--- src/rtl/lfsr_range_gen_if.sv ---
`default_nettype none
// ============================================================================
// Module  : lfsr_range_gen_if
// Brief   : Control and draw port bundle for lfsr_range_gen.
// Revision: 1.0 - initial release
// ============================================================================
interface lfsr_range_gen_if #(
    parameter int WIDTH = 21,
    parameter int OUT_W = 7
);
    logic             en;
    logic             seed_load;
    logic [WIDTH-1:0] seed_in;
    logic             req;
    logic             busy;
    logic [OUT_W-1:0] out;
    logic             valid;
    logic             folded;

    // Master is the consumer driving requests; slave is the generator.
    modport master (
        output en, seed_load, seed_in, req,
        input  busy, out, valid, folded
    );

    modport slave (
        input  en, seed_load, seed_in, req,
        output busy, out, valid, folded
    );
endinterface
`default_nettype wire

--- src/rtl/lfsr_range_gen.sv ---
`default_nettype none
// ============================================================================
// Module  : lfsr_range_gen
// Brief   : Fibonacci LFSR with bounded draws in [RANGE_MIN, RANGE_MAX] by
//           rejection sampling, falling back to a single fold after MAX_TRY.
// Revision: 1.0 - initial release
// ============================================================================
module lfsr_range_gen #(
    parameter int               WIDTH     = 21,
    parameter int               TAP_A     = 20,
    parameter int               TAP_B     = 17,
    parameter logic [WIDTH-1:0] SEED      = {WIDTH{1'b1}},
    parameter int               OUT_W     = 7,
    parameter int               RANGE_MIN = 0,
    parameter int               RANGE_MAX = 99,
    parameter int               MAX_TRY   = 8
) (
    input  wire logic          clk,
    input  wire logic          rst,
    lfsr_range_gen_if.slave    bus
);

    localparam int c_span_int = RANGE_MAX - RANGE_MIN + 1;
    localparam int c_try_w    = (MAX_TRY > 1) ? $clog2(MAX_TRY) : 1;

    localparam logic [OUT_W:0]     c_span_ext = (OUT_W+1)'(c_span_int);
    localparam logic [OUT_W-1:0]   c_span     = OUT_W'(c_span_int);
    localparam logic [OUT_W-1:0]   c_min      = OUT_W'(RANGE_MIN);
    localparam logic [c_try_w-1:0] c_last_try = c_try_w'(MAX_TRY - 1);

    // ------------------------------------------------------------------------
    // Elaboration-time parameter legality
    // ------------------------------------------------------------------------
    if (!((c_span_int > (1 << (OUT_W - 1))) && (c_span_int <= (1 << OUT_W)) &&
          (RANGE_MAX < (1 << OUT_W)) && (RANGE_MIN >= 0))) begin : g_bad_range
        $error("lfsr_range_gen: RANGE_MIN/RANGE_MAX illegal for OUT_W");
    end

    if ((TAP_A >= WIDTH) || (TAP_B >= WIDTH) || (TAP_A < 0) || (TAP_B < 0) ||
        (TAP_A == TAP_B)) begin : g_bad_taps
        $error("lfsr_range_gen: feedback taps out of range");
    end

    if ((OUT_W > WIDTH) || (OUT_W < 1) || (MAX_TRY < 1)) begin : g_bad_sizes
        $error("lfsr_range_gen: OUT_W or MAX_TRY illegal");
    end

    if (SEED == '0) begin : g_bad_seed
        $error("lfsr_range_gen: SEED must be non-zero");
    end

    // ------------------------------------------------------------------------
    // State
    // ------------------------------------------------------------------------
    typedef enum logic [0:0] {
        S_IDLE = 1'b0,
        S_DRAW = 1'b1
    } state_t;

    state_t             r_state;
    state_t             w_state_nxt;
    logic [WIDTH-1:0]   r_lfsr;
    logic [WIDTH-1:0]   w_lfsr_nxt;
    logic [WIDTH-1:0]   w_lfsr_step;
    logic [c_try_w-1:0] r_try;
    logic [c_try_w-1:0] w_try_nxt;
    logic [OUT_W-1:0]   r_out;
    logic               r_valid;
    logic               r_folded;

    logic [OUT_W-1:0]   w_cand;
    logic               w_accept;
    logic [OUT_W-1:0]   w_acc_val;
    logic [OUT_W-1:0]   w_fold_val;
    logic               w_step_draw;
    logic               w_done;
    logic               w_fold;
    logic [OUT_W-1:0]   w_result;

    assign w_lfsr_step = {r_lfsr[WIDTH-2:0], r_lfsr[TAP_A] ^ r_lfsr[TAP_B]};

    assign w_cand    = r_lfsr[OUT_W-1:0];
    assign w_accept  = ({1'b0, w_cand} < c_span_ext);
    // Modulo-2^OUT_W arithmetic equals the truncated OUT_W+1-bit result, and
    // both values are already known to lie inside the output range.
    assign w_acc_val  = w_cand + c_min;
    assign w_fold_val = w_cand - c_span + c_min;

    // ------------------------------------------------------------------------
    // Next-state / draw decision
    // ------------------------------------------------------------------------
    always_comb begin
        w_state_nxt = r_state;
        w_try_nxt   = r_try;
        w_step_draw = 1'b0;
        w_done      = 1'b0;
        w_fold      = 1'b0;
        w_result    = r_out;

        case (r_state)
            S_IDLE: begin
                if (bus.req) begin
                    w_state_nxt = S_DRAW;
                    w_try_nxt   = '0;
                end
            end
            S_DRAW: begin
                if (w_accept) begin
                    w_done      = 1'b1;
                    w_result    = w_acc_val;
                    w_state_nxt = S_IDLE;
                end else if (r_try == c_last_try) begin
                    w_done      = 1'b1;
                    w_fold      = 1'b1;
                    w_result    = w_fold_val;
                    w_state_nxt = S_IDLE;
                end else begin
                    w_step_draw = 1'b1;
                    w_try_nxt   = r_try + 1'b1;
                end
            end
            default: begin
                w_state_nxt = S_IDLE;
            end
        endcase
    end

    // Seed load wins over any step; an all-zero seed would lock the LFSR.
    always_comb begin
        w_lfsr_nxt = r_lfsr;
        if (bus.seed_load) begin
            w_lfsr_nxt = (bus.seed_in == '0) ? SEED : bus.seed_in;
        end else if (w_step_draw || ((r_state == S_IDLE) && bus.en)) begin
            w_lfsr_nxt = w_lfsr_step;
        end
    end

    // ------------------------------------------------------------------------
    // Registers
    // ------------------------------------------------------------------------
    always_ff @(posedge clk) begin
        if (rst) begin
            r_state  <= S_IDLE;
            r_lfsr   <= SEED;
            r_try    <= '0;
            r_out    <= '0;
            r_valid  <= 1'b0;
            r_folded <= 1'b0;
        end else begin
            r_state  <= w_state_nxt;
            r_lfsr   <= w_lfsr_nxt;
            r_try    <= w_try_nxt;
            r_valid  <= w_done;
            r_folded <= w_fold;
            if (w_done) begin
                r_out <= w_result;
            end
        end
    end

    assign bus.busy   = (r_state == S_DRAW);
    assign bus.out    = r_out;
    assign bus.valid  = r_valid;
    assign bus.folded = r_folded;

endmodule
`default_nettype wire

--- src/flat_wrapper.sv ---
// flat-port wrapper written by rule: the top's interface ports become plain ports
module lfsr_range_gen_flat 
#(
    parameter int               WIDTH     = 21,
    parameter int               TAP_A     = 20,
    parameter int               TAP_B     = 17,
    parameter logic [WIDTH-1:0] SEED      = {WIDTH{1'b1}},
    parameter int               OUT_W     = 7,
    parameter int               RANGE_MIN = 0,
    parameter int               RANGE_MAX = 99,
    parameter int               MAX_TRY   = 8
)
  (clk, rst, bus_en, bus_seed_load, bus_seed_in, bus_req, bus_busy, bus_out, bus_valid, bus_folded);
  lfsr_range_gen_if #(.WIDTH(WIDTH), .OUT_W(OUT_W)) bus_i ();
  input  wire logic clk;
  input  wire logic rst;
  input wire logic [$bits(bus_i.en)-1:0] bus_en;
  input wire logic [$bits(bus_i.seed_load)-1:0] bus_seed_load;
  input wire logic [$bits(bus_i.seed_in)-1:0] bus_seed_in;
  input wire logic [$bits(bus_i.req)-1:0] bus_req;
  output wire logic [$bits(bus_i.busy)-1:0] bus_busy;
  output wire logic [$bits(bus_i.out)-1:0] bus_out;
  output wire logic [$bits(bus_i.valid)-1:0] bus_valid;
  output wire logic [$bits(bus_i.folded)-1:0] bus_folded;
  assign bus_i.en = bus_en;
  assign bus_i.seed_load = bus_seed_load;
  assign bus_i.seed_in = bus_seed_in;
  assign bus_i.req = bus_req;
  assign bus_busy = bus_i.busy;
  assign bus_out = bus_i.out;
  assign bus_valid = bus_i.valid;
  assign bus_folded = bus_i.folded;
  lfsr_range_gen #(.WIDTH(WIDTH), .TAP_A(TAP_A), .TAP_B(TAP_B), .SEED(SEED), .OUT_W(OUT_W), .RANGE_MIN(RANGE_MIN), .RANGE_MAX(RANGE_MAX), .MAX_TRY(MAX_TRY)) u_core (.clk(clk), .rst(rst), .bus(bus_i));
endmodule
--- config.mk ---
export PLATFORM = asap7
export DESIGN_NAME = lfsr_range_gen_flat
export DESIGN_NICKNAME = d
export VERILOG_FILES = /design/src/rtl/lfsr_range_gen_if.sv /design/src/rtl/lfsr_range_gen.sv /design/src/flat_wrapper.sv
export SDC_FILE = /design/constraint.sdc
export NUM_CORES = 1
export LEC_CHECK = 0
export BUFFER_PORTS_ARGS = -buffer_cell BUFx4_ASAP7_75t_R
export CORE_ASPECT_RATIO = 0.7
export CORE_MARGIN = 0.75
export CORE_UTILIZATION = 40
export CORNER = BC
export CTS_CLUSTER_DIAMETER = 25
export CTS_CLUSTER_SIZE = 40
export DETAILED_ROUTE_END_ITERATION = 8
export PLACE_DENSITY = 0.65
export RECOVER_POWER = 100
export SKIP_CTS_REPAIR_TIMING = 1
export SLEW_MARGIN = 20
export SYNTH_ARGS = -nofsm -noshare
export SYNTH_HDL_FRONTEND = slang
export SYNTH_SLANG_ARGS = --single-unit
--- constraint.sdc ---
# times in ps, capacitances in fF
create_clock -name clk -period 400 [get_ports clk]
set_input_delay 40 -clock clk [delete_from_list [all_inputs] [get_ports clk]]
set_output_delay 40 -clock clk [all_outputs]
set_load 1 [all_outputs]
======== Yosys cells after proc, flatten, opt, wreduce, memory -nomap -nowiden ========
Cells that the tools add are included.
cells by class
  bitwise gates (word level) .............. 2
  order comparisons ....................... 1
  shift operators ......................... 0
  add/subtract/negate cells ............... 2
  multipliers ............................. 0
  reductions and logical operators ........ 8
  equality and inequality tests ........... 4
  div/mod/pow operators ................... 0
  muxes and demuxes ....................... 17
operators with widths
  cell                                          count
  2-to-1 mux 21 bit                             3
  logical NOT 21 bit                            1
  2-to-1 mux 7 bit                              2
  2-to-1 mux 3 bit                              3
  < comparator 7 bit (second input constant)    1
  2-to-1 mux 1 bit                              7
  subtractor 7 bit (second input constant)      1
  != test 2 bit (second input constant)         3
  one-hot mux 3 bit (2 select lines)            1
  AND reduction 3 bit                           2
  nonzero test 2 bit                            2
  adder 3 x 1 -> 3 bit (second input constant)  1
  == test 3 bit (second input constant)         1
  OR reduction 3 bit                            1
  one-hot mux 1 bit (2 select lines)            1
  logical AND 1 bit                             1
  logical OR 1 bit                              1
  inverter 1 bit                                1
  XOR 1 bit                                     1
storage, ports and cells
  memory bits (writable) .................. 0
  bits of input ports ..................... 26
  bits in latches ......................... 0
  output and inout bits ................... 10
  register bits ........................... 34
  memories ................................ 0
  ROM bits ................................ 0

======== Longest topological paths before layout ========
Gate-level depths: netlist of run 1.
  depth after elaboration ................. 7
  gate-level depth with buffers ........... 6
  depth with buffers taken out ............ 4

======== Least setup slack after synthesis of run 1 ========
No wires, ideal clock.
  path kind ............................... flip-flop to flip-flop
  from .................................... register u_core.r_lfsr[2]
  to ...................................... register u_core.r_lfsr[0]
  required time ........................... 384.7 ps
  setup slack ............................. 226.6 ps
  arrival ................................. 158.1 ps
  cell stages (with the launch flop) ...... 6
  setup time .............................. 15.3 ps
  path buffers ............................ 1
  cells stage by stage .................... DFFHQNx1 NAND3x2 AND4x2 BUFx6f OA22x2 AO221x2
on the way
  longest elaborated chain between the ends .. 5
RTL lines
  element                       RTL line               text
  from (decl)                   lfsr_range_gen.sv:62   logic [WIDTH-1:0] r_lfsr;
  from (signal assigned)        lfsr_range_gen.sv:151  r_lfsr <= w_lfsr_nxt;
  < comparator 7 bit            lfsr_range_gen.sv:83   assign w_accept = ({1'b0, w_cand} < c_span_ext);
  2-to-1 mux 1 bit              lfsr_range_gen.sv:108  if (w_accept) begin
  2-to-1 mux 1 bit              lfsr_range_gen.sv:100  case (r_state)
  logical OR 1 bit              lfsr_range_gen.sv:133  end else if (w_step_draw || ((r_state == S_IDLE) && bus.en)) begin
  nonzero test 2 bit (no line)  --
No other way between the ends.
A chain may end at the register's enable or synchronous reset.

======== Final worst setup path of run 1 ========
  from .................................... register u_core.r_state (netlist: u_core.bus.busy)
  to ...................................... register u_core.r_lfsr[20]
on the way
  longest elaborated chain between the ends .. 4
RTL lines
  element                           RTL line               text
  from (decl)                       lfsr_range_gen.sv:60   state_t r_state;
  from (signal assigned)            lfsr_range_gen.sv:150  r_state <= w_state_nxt;
  inverter 1 bit                    lfsr_range_gen.sv:133
  logical AND 1 bit                 lfsr_range_gen.sv:133
  logical OR 1 bit (*)              lfsr_range_gen.sv:133
  nonzero test 2 bit (no line) (*)  --
Every way passes the cells marked *; elsewhere a longest branch is shown, timed or not.

==> out/metrics.yaml, run 1 <==
drt:
  routedWlPerCell_um: 1.629
  m2_length_um: 259
  drt-vias-per-instance: 6.623
  drt_iter0_drc: 39
  via_count: 2179
  firstDrtPassIters: 3
  route.m3.wl_um: 222
  totalWireLength_um: 536
  drc: 0
  ant_nets: 0
  dr_wl_m4_um: 40
timing:
  worstMarginPinSlew_ps: 174.3
  drv_slew: 0
  fin_worst_skew_ps: 2.276
  min_period_ps: 261.5
  finalHoldViolations: 0
  finalSetupViolCount: 0
  layout_worst_path_cycle_share_pct: 65.38
  rsz0062_at_grt: "no"
  slew_headroom_pct: 45.52
  timing.fmax_ghz: 3.824
  fin_tns_setup_ps: 0
status:
  outcome: "finished clean"
global_route:
  grt_pass1_wl_um: 888
  grt-ovfl-total: 0
  grt_max_degree: 44
  grt_pass1_vias: 2007
  track_usage_pct: 5.931
yosys:
  syn_nets: 278
  seq_area_frac_synth_pct: 29.25
  ys_ff_latch: 34
  synth_area_leader_cell: "DFFHQNx1"
  synth_warnings: 1
  synth.distinct_cells: 31
  synth_area_per_cell_um2: 0.1345
  synthCells: 252
  synth_area_leaders: "DFFHQNx1, AO31x2, AO221x2"
  syn-cell-area_um2: 33.90
  yosysTopAreaCellShare_pct: 29.25
worst_setup_path:
  crit_path_start_kind: "register"
  cp.arrival_ps: 302
  r2r_end: "u_core.r_lfsr[20]$_SDFFE_PP1P_"
  end_kind: "register"
  rr_startpoint: "u_core.bus.busy$_SDFF_PP0_"
  slowest_stage: "DFFHQNx1"
  crit_fanout: 23
  worstPathRequired_ps: 440
  crit_end: "u_core.r_lfsr[20]$_SDFFE_PP1P_"
  criticalPathCategory: "register to register"
  reg2reg_slack_ps: 138
  crit_chain: "INVx8, AND4x1, NOR2x1, AO221x2"
  startpoint: "u_core.bus.busy$_SDFF_PP0_"
  rr_worst_depth: 4
  slowest_delay_ps: 72
cts:
  clock_sinks: 34
  path_clk_slew_ps: 15
  cts_tree: "built"
  cts_buffers: 5
  clkLatencyLatePin_ps: 42
  ctsLongestPathBuffers: 2
  cts_root_buffer: "BUFx4"
  htreeDepth: 2
layout:
  antennaDiodeCount: 0
  final_nets: 298
  final_area_um2: 37.95
  areaGrowthSynthToFinish_pct: 11.96
  final.fill_count: 404
  drive_above_1_share_pct: 44.32
placement:
  portBuffers: 35
  gp_congestion: 0.5249
  dp_hpwl_um: 388.6
  dpl_cell_area_um2: 36.97
pwr:
  vdd_drop_max_uv: 3501
  power_density_nw_per_um2: 9229
  power_leakage_nw: 20.26
flow_run:
  cap_violations: 0
floorplanning:
  io_pins: 36
  start_util_pct: 40.90
  die_w_um: 12.50
  dieArea_um2: 115.1
  num_rows: 28
  fp.dieH_um: 9.202
  design.core.area_um2: 82.87
hold_path:
  hp-class: "input port to register"
## metal layers
| metal | up-vias | global-route usage [%] | part of all wire (%) |
|---|---|---|---|
| M1 | 923 | - | - |
| M2 | 1140 | 15.23 | 48 |
| M3 | 102 | 9.773 | 41 |
| M4 | 14 | 2.024 | 7.5 |
| M5 | 0 | 2.166 | 2.4 |
| M6 | 0 | 0 | 0 |
| M7 | - | 0 | 0 |
## cell families after synthesis
family	Yosys count	synth area share (%)
and+or+nand+nor	59	16.90
buffers and inverters	77	13.68
xor gates and xnor gates	1	0.4731
AOI/OAI and AO/OA	81	39.70
DFF	34	29.25
## power breakdown
part | leakage, nW | total (mW) | internal [mW] | switching (mW)
Clock | 0.886 | 0.111 | 0.0647 | 0.0461
Sequential | 4.98 | 0.152 | 0.143 | 0.00887
Combinational | 14.4 | 0.0874 | 0.0482 | 0.0392
Total | 20.3 | 0.350 | 0.256 | 0.0941
## cells in the final DEF, fill, tap and decap left out
| cell type | instances |
|---|---|
| INVx3 | 1 |
| AO22x1 | 1 |
| AO31x2 | 22 |
| OR3x1 | 6 |
| AO33x2 | 1 |
| OA211x2 | 3 |
| NAND2x1 | 29 |
| NOR2x1 | 6 |
| OA21x2 | 3 |
| NOR2x2 | 1 |
| BUFx4 | 40 |
| OR4x1 | 5 |
| OA22x2 | 21 |
| XOR2x2 | 1 |
| AO221x1 | 1 |
| AOI21x1 | 4 |
| AND4x1 | 2 |
| INVx1 | 54 |
| OR2x2 | 1 |
| AND2x2 | 2 |
| AO221x2 | 21 |
| DFFHQNx1 | 34 |
| NOR3x1 | 1 |
| BUFx12 | 2 |
| INVx8 | 1 |
| AND3x1 | 3 |
| AND5x1 | 2 |
| NAND3x2 | 1 |
| AO21x1 | 4 |
## registers in the layout, summed over array words and instances (netlist names)
register / cells
u_core.r_lfsr: 21
u_core.bus.out: 7
u_core.r_try: 3
u_core.bus.busy: 1
u_core.bus.folded: 1
u_core.bus.valid: 1
## worst min path at each step
stage / start / endpoint / slack (ps) / cells past startpoint
after floorplan: u_core.bus.out[3]$_SDFFE_PP0P_ / u_core.bus.out[3]$_SDFFE_PP0P_ / 44 / 2
after global placement: u_core.bus.out[3]$_SDFFE_PP0P_ / u_core.bus.out[3]$_SDFFE_PP0P_ / 45 / 2
after detailed placement: u_core.bus.out[3]$_SDFFE_PP0P_ / u_core.bus.out[3]$_SDFFE_PP0P_ / 45 / 2
after CTS: bus_req / u_core.bus.busy$_SDFF_PP0_ / 19 / 3
after global routing: bus_req / u_core.bus.busy$_SDFF_PP0_ / 19 / 3
final: bus_req / u_core.bus.busy$_SDFF_PP0_ / 20 / 3
## critical path: cells and delay by family (launching register included)
kind	cells	cell delay (ps)
AND/OR/NAND/NOR	2	133
flip-flops	1	72
AO/OA/AOI/OAI	1	36
buffers and inverters	1	13
## layout make-up
| cell class | instances | area (um^2) | area share (%) |
|---|---|---|---|
| Clock buffer | 7 | 0.9769 | 2.574 |
| Clock inverter | 1 | 0.07290 | 0.1921 |
| Inverter | 55 | 2.508 | 6.608 |
| Multi-Input combinational cell | 141 | 19.27 | 50.79 |
| Sequential cell | 34 | 9.914 | 26.12 |
| Tap cell | 56 | 1.633 | 4.303 |
| Timing Repair Buffer | 35 | 3.572 | 9.412 |
## synth_stat cells (all sizes together)
cell type,count
OR2,1
INV,55
AO221,22
OA21,3
AO21,4
AOI21,4
AND3,3
AO33,1
AND2,2
OR3,6
OR4,5
DFFHQN,34
BUF,22
AND4,2
AND5,2
NOR3,1
NAND2,29
OA22,21
OA211,3
AO31,22
NOR2,7
NAND3,1
AO22,1
XOR2,1
## through the flow
| step | worst slack (ps) | power (mW) | std cells | hold WS, ps | util (%) |
|---|---|---|---|---|---|
| 2_1_floorplan | 226.6 | 0.2306 | 252 | 43.68 | - |
| 3_3_place_gp | 158.5 | 0.2439 | 321 | 44.86 | 44.62 |
| 3_5_place_dp | 157.3 | 0.2442 | 321 | 44.68 | 44.62 |
| 4_1_cts | 173.0 | 0.3521 | 329 | 19.01 | 45.88 |
| 5_1_grt | 129.7 | 0.3603 | 329 | 18.90 | 45.80 |
| 6_report | 138.5 | 0.3503 | 329 | 20.23 | 45.80 |
Note: power is estimated with default switching activity, not from simulation.
==> run 2: changes to the inputs <==
==> constraint.sdc (replaced) <==
# times in ps, capacitances in fF
create_clock -name clk -period 256 [get_ports clk]
set_input_delay 25.6 -clock clk [delete_from_list [all_inputs] [get_ports clk]]
set_output_delay 25.6 -clock clk [all_outputs]
set_load 1 [all_outputs]
==> out/metrics.yaml, run 2 (synthesis gave the netlist of run 1 again) <==
timing:
  slew_headroom_pct: 73.40  # +28 points
  rsz0062_at_grt: "no"
  fin_tns_setup_ps: 0  # unchanged
  layout_worst_path_cycle_share_pct: 84.16  # +19 points
  min_period_ps: 215.5  # -46.08 ps
  finalSetupViolCount: 0  # unchanged
  timing.fmax_ghz: 4.641  # +21%
  drv_slew: 0  # unchanged
  fin_worst_skew_ps: 2.235  # -0.04107 ps
  worstMarginPinSlew_ps: 85.12  # -89.21 ps
  finalHoldViolations: 0  # unchanged
global_route:
  track_usage_pct: 5.778  # -0.15 points
  grt_max_degree: 30  # -32%
  grt_pass1_wl_um: 874  # -1.6%
  grt-ovfl-total: 0  # unchanged
  grt_pass1_vias: 1941  # -3.3%
placement:
  gp_congestion: 0.5147  # -1.9%
  portBuffers: 35  # unchanged
  dp_hpwl_um: 390  # +0.36%
  dpl_cell_area_um2: 37.41  # +1.2%
floorplanning:
  design.core.area_um2: 82.87  # unchanged
  start_util_pct: 40.90  # unchanged
  dieArea_um2: 115.1  # unchanged
  fp.dieH_um: 9.202  # unchanged
  die_w_um: 12.50  # unchanged
  num_rows: 28  # unchanged
  io_pins: 36  # unchanged
drt:
  drc: 0  # unchanged
  drt-vias-per-instance: 6.349  # -4.1%
  totalWireLength_um: 522  # -2.6%
  routedWlPerCell_um: 1.572  # -3.5%
  firstDrtPassIters: 4  # +1
  dr_wl_m4_um: 38  # -5.0%
  route.m3.wl_um: 212  # -4.5%
  via_count: 2108  # -3.3%
  ant_nets: 0  # unchanged
  m2_length_um: 262  # +1.2%
  drt_iter0_drc: 46  # +18%
layout:
  final_nets: 303  # +1.7%
  final_util_pct: 45.90  # +0.11 points
  layout_common_cells: "INVx1, BUFx4, DFFHQNx1"
  drive_above_1_share_pct: 45.65  # +1.3 points
  layout_commonest_cell: "INVx1"
  final_area_um2: 38.04  # +0.23%
  regMostFlops: "u_core.r_lfsr"
  antennaDiodeCount: 0  # unchanged
  areaGrowthSynthToFinish_pct: 12.22
  largest_register_ffs: 21  # unchanged
cts:
  path_clk_slew_ps: 14  # about the same
  clock_sinks: 34  # unchanged
  ctsLongestPathBuffers: 2  # unchanged
  cts_root_buffer: "BUFx4"
  htreeDepth: 2  # unchanged
  clkLatencyLatePin_ps: 41  # about the same
  cts_buffers: 5  # unchanged
  cts_tree: "built"
pwr:
  power_density_nw_per_um2: 13000  # +41%
  power_leakage_nw: 20.38  # +0.56%
  vdd_drop_max_uv: 4975  # +42%
flow_run:
  cap_violations: 0  # unchanged
worst_setup_path:
  crit_path_start_kind: "register"
  worstPathRequired_ps: 294  # -146 ps
  crit_fanout: 23  # unchanged
  criticalPathCategory: "register to register"
  cp.arrival_ps: 254  # -48 ps
  end_kind: "register"
hold_path:
  hp-class: "input port to register"
status:
  outcome: "finished clean"
run 2: final timing paths:
kind | startpoint | to | slack [ps] | cells after the start
max | u_core.bus.busy$_SDFF_PP0_ | u_core.r_lfsr[10]$_SDFFE_PP1P_ | 41 | 4
min | bus_req | u_core.bus.busy$_SDFF_PP0_ | 7 | 3
max reg2reg | u_core.bus.busy$_SDFF_PP0_ | u_core.r_lfsr[10]$_SDFFE_PP1P_ | 41 | 4
min reg2reg | u_core.bus.out[3]$_SDFFE_PP0P_ | u_core.bus.out[3]$_SDFFE_PP0P_ | 46 | 2
run 2: metrics by stage:
step | setup slack, ps | std cells | hold slack [ps] | total power, mW
final | 40.55 | 332 | 7.380 | 0.4943
after floorplan | 82.60 | 252 | 29.69 | 0.3603
after CTS | 47.31 | 332 | 6.615 | 0.4958
after global routing | 39.91 | 332 | 6.173 | 0.5089
after detailed placement | 42.71 | 326 | 45.44 | 0.3820
after global placement | 45.00 | 326 | 44.80 | 0.3814
run 2: layer usage:
layer | global-route usage (%) | vias to the layer above | share of wire (%)
M7 | 0 | - | 0
M6 | 0 | 0 | 0
M5 | 1.733 | 0 | 1.7
M4 | 2.060 | 9 | 7.3
M3 | 9.132 | 78 | 41
M2 | 15.59 | 1090 | 50
M1 | - | 931 | -
run 2: cell type report:
class | instances | area, um^2
Clock buffer | 6 | 0.6269
Fill cell | 430 | 44.83
Inverter | 55 | 2.508
Multi-Input combinational cell | 141 | 19.35
Sequential cell | 34 | 9.914
Tap cell | 56 | 1.633
Timing Repair Buffer | 40 | 4.010
run 2: power by group:
| group | total [mW] | internal (mW) | leakage (nW) | switching [mW] |
|---|---|---|---|---|
| sequential | 0.238 | 0.224 | 4.98 | 0.0140 |
| combinational | 0.137 | 0.0757 | 14.9 | 0.0614 |
| clock | 0.119 | 0.0563 | 0.468 | 0.0629 |
run 2: critical path: stages, from the launching register on:
cell and delay [ps]:
DFFHQNx1 71, INVx8 13, AND4x2 50, NOR2x2 38
AO221x2 32
==> run 3: changes to the inputs <==
--- a/config.mk
+++ b/config.mk
@@ -13,7 +13,7 @@
 export CTS_CLUSTER_DIAMETER = 25
 export CTS_CLUSTER_SIZE = 40
 export DETAILED_ROUTE_END_ITERATION = 8
-export PLACE_DENSITY = 0.65
+export PLACE_DENSITY = 0.67
 export RECOVER_POWER = 100
 export SKIP_CTS_REPAIR_TIMING = 1
 export SLEW_MARGIN = 20
==> constraint.sdc (replaced) <==
# times in ps, capacitances in fF
create_clock -name clk -period 173 [get_ports clk]
set_input_delay 17.3 -clock clk [delete_from_list [all_inputs] [get_ports clk]]
set_output_delay 17.3 -clock clk [all_outputs]
set_load 1 [all_outputs]
==> out/metrics.yaml, run 3 (synthesis gave the netlist of run 1 again) <==
timing:
  worstMarginPinSlew_ps: 58.61  # -26.51 ps
  whs_ps: 0.4406  # -6.940 ps
  finalSetupViolCount: 0  # unchanged
  drv_slew: 0  # unchanged
  finalHoldViolations: 0  # unchanged
  timing.fmax_ghz: 5.894  # +27%
  min_period_ps: 169.7  # -45.78 ps
  slew_headroom_pct: 81.69  # +8.3 points
  fin_worst_skew_ps: 3.303  # +1.068 ps
  rsz0062_at_grt: "no"
  layout_worst_path_cycle_share_pct: 98.08  # +14 points
layout:
  fin_cells: 353  # +6.3%
  regMostFlops: "u_core.r_lfsr"
  layout_common_cells: "INVx1, BUFx4, DFFHQNx1"
  largest_register_ffs: 21  # unchanged
  drive_above_1_share_pct: 49.83  # +4.2 points
  layout_commonest_cell: "INVx1"
  final_util_pct: 49.07  # +3.2 points
  antennaDiodeCount: 0  # unchanged
  areaGrowthSynthToFinish_pct: 19.96
  final_nets: 322  # +6.3%
cts:
  clock_sinks: 34  # unchanged
  cts_buffers: 5  # unchanged
  path_clk_slew_ps: 18  # +4 ps
  ctsLongestPathBuffers: 2  # unchanged
  cts_root_buffer: "BUFx4"
  htreeDepth: 2  # unchanged
  clkLatencyLatePin_ps: 42  # +2 ps
  cts_tree: "built"
drt:
  via_count: 2208  # +4.7%
  dr_wl_m4_um: 35  # -7.9%
  drt_iter0_drc: 37  # -20%
  drc: 0  # unchanged
  route.m3.wl_um: 214  # +0.94%
  firstDrtPassIters: 4  # unchanged
  ant_nets: 0  # unchanged
  totalWireLength_um: 529  # +1.3%
  routedWlPerCell_um: 1.499  # -4.7%
  m2_length_um: 270  # +3.1%
  drt-vias-per-instance: 6.255  # -1.5%
worst_setup_path:
  r2r_end: "u_core.r_lfsr[10]$_SDFFE_PP1P_"
  rr_worst_depth: 5  # +1
  criticalPathCategory: "register to register"
  crit_fanout: 14  # -39%
  cp.arrival_ps: 204  # -50 ps
  worst-path-stages: 5  # +1
  crit_path_start_kind: "register"
  slowest_stage: "DFFHQNx2"
  reg2reg_slack_ps: 3  # -37 ps
  rr_startpoint: "u_core.r_lfsr[2]$_SDFFE_PP1P_"
  critPathTopFamily: "simple AND/OR/NAND/NOR gates"
  critPathBufInv: 1  # unchanged
  worstPathRequired_ps: 207  # -87 ps
  end_kind: "register"
  slowest_delay_ps: 49  # -22 ps
  crit_chain: "NAND3x2, AND4x2, BUFx6f, OA22x2, AO221x2"
global_route:
  track_usage_pct: 5.846  # +0.068 points
  grt_pass1_wl_um: 888  # +1.6%
  grt_max_degree: 28  # -6.7%
  grt_pass1_vias: 2008  # +3.5%
  grt-ovfl-total: 0  # unchanged
placement:
  dp_cells: 343  # +5.2%
  dp_hpwl_um: 404.8  # +3.8%
  portBuffers: 35  # unchanged
  gp_congestion: 0.5252  # +2.0%
status:
  outcome: "finished clean"
hold_path:
  whs_path_depth: 3  # unchanged
  hp-class: "input port to register"
  min_from: "rst"
  worst_hold_path.endpoint: "u_core.bus.folded$_SDFF_PP0_"
floorplanning:
  io_pins: 36  # unchanged
  design.core.area_um2: 82.87  # unchanged
  num_rows: 28  # unchanged
  start_util_pct: 40.90  # unchanged
  die_w_um: 12.50  # unchanged
  dieArea_um2: 115.1  # unchanged
  fp.dieH_um: 9.202  # unchanged
pwr:
  power_density_nw_per_um2: 21670  # +67%
  power_leakage_nw: 23.25  # +14%
  vdd_drop_max_uv: 13790  # +180%
flow_run:
  cap_violations: 0  # unchanged
==> run 3: cell count changes in the layout (fill, tap and decap cells not counted), sizes merged <==
cell,change
BUF,+21
==> run 3: worst reg2reg max path: cells and delay by family (launching register included) <==
kind	cells	stage delay [ps]
buffers and inverters	1	20
flip-flops	1	49
AO/OA/AOI/OAI	2	39
AND/OR/NAND/NOR	2	53
==> run 3: through the flow <==
stage / total power, mW / area [um^2] / setup WS [ps] / TNS [ps]
6_report: 0.8814 / 40.66 / 3.329 / 0
5_1_grt: 0.9053 / 40.66 / 0.4547 / 0
4_1_cts: 0.8836 / 40.56 / -0.5803 / -2.531
3_5_place_dp: 0.5837 / 39.26 / -4.121 / -57.91
3_3_place_gp: 0.5826 / 39.26 / -2.658 / -32.21
2_1_floorplan: 0.5334 / 33.91 / 0.5311 / 0
==> run 3: how the worst max path moves through the flow <==
stage,to,from,slack (ps)
after floorplan,u_core.r_lfsr[0]$_SDFFE_PP1P_,u_core.r_lfsr[3]$_SDFFE_PP1P_,0.5
after global placement,u_core.r_lfsr[16]$_SDFFE_PP1P_,u_core.r_lfsr[4]$_SDFFE_PP1P_,-3
after detailed placement,u_core.r_lfsr[16]$_SDFFE_PP1P_,u_core.r_lfsr[4]$_SDFFE_PP1P_,-4
after CTS,u_core.r_lfsr[16]$_SDFFE_PP1P_,u_core.r_lfsr[4]$_SDFFE_PP1P_,-0.6
after global routing,u_core.r_lfsr[11]$_SDFFE_PP1P_,u_core.r_lfsr[2]$_SDFFE_PP1P_,0.5
final,u_core.r_lfsr[10]$_SDFFE_PP1P_,u_core.r_lfsr[2]$_SDFFE_PP1P_,3
==> run 3: power breakdown <==
group | leakage (nW) | internal [mW] | switching (mW) | total (mW)
Combinational | 17.1 | 0.127 | 0.102 | 0.229
Sequential | 5.01 | 0.331 | 0.0135 | 0.344
Clock | 1.15 | 0.198 | 0.109 | 0.308
==> run 3: layout make-up <==
cell class	instances	area, um^2
Sequential cell	34	9.929
Multi-Input combinational cell	141	19.35
Fill cell	419	42.21
Tap cell	56	1.633
Clock buffer	8	1.298
Timing Repair Buffer	59	5.949
Inverter	55	2.508
==> run 3: per-layer routing <==
layer	vias to the layer above	part of all wire, %	global-route usage, %
M3	72	40	9.132
M4	11	6.6	2.521
M5	0	1.5	1.155
M2	1154	51	16.04
M6	0	0	0
M1	971	-	-
M7	-	0	0
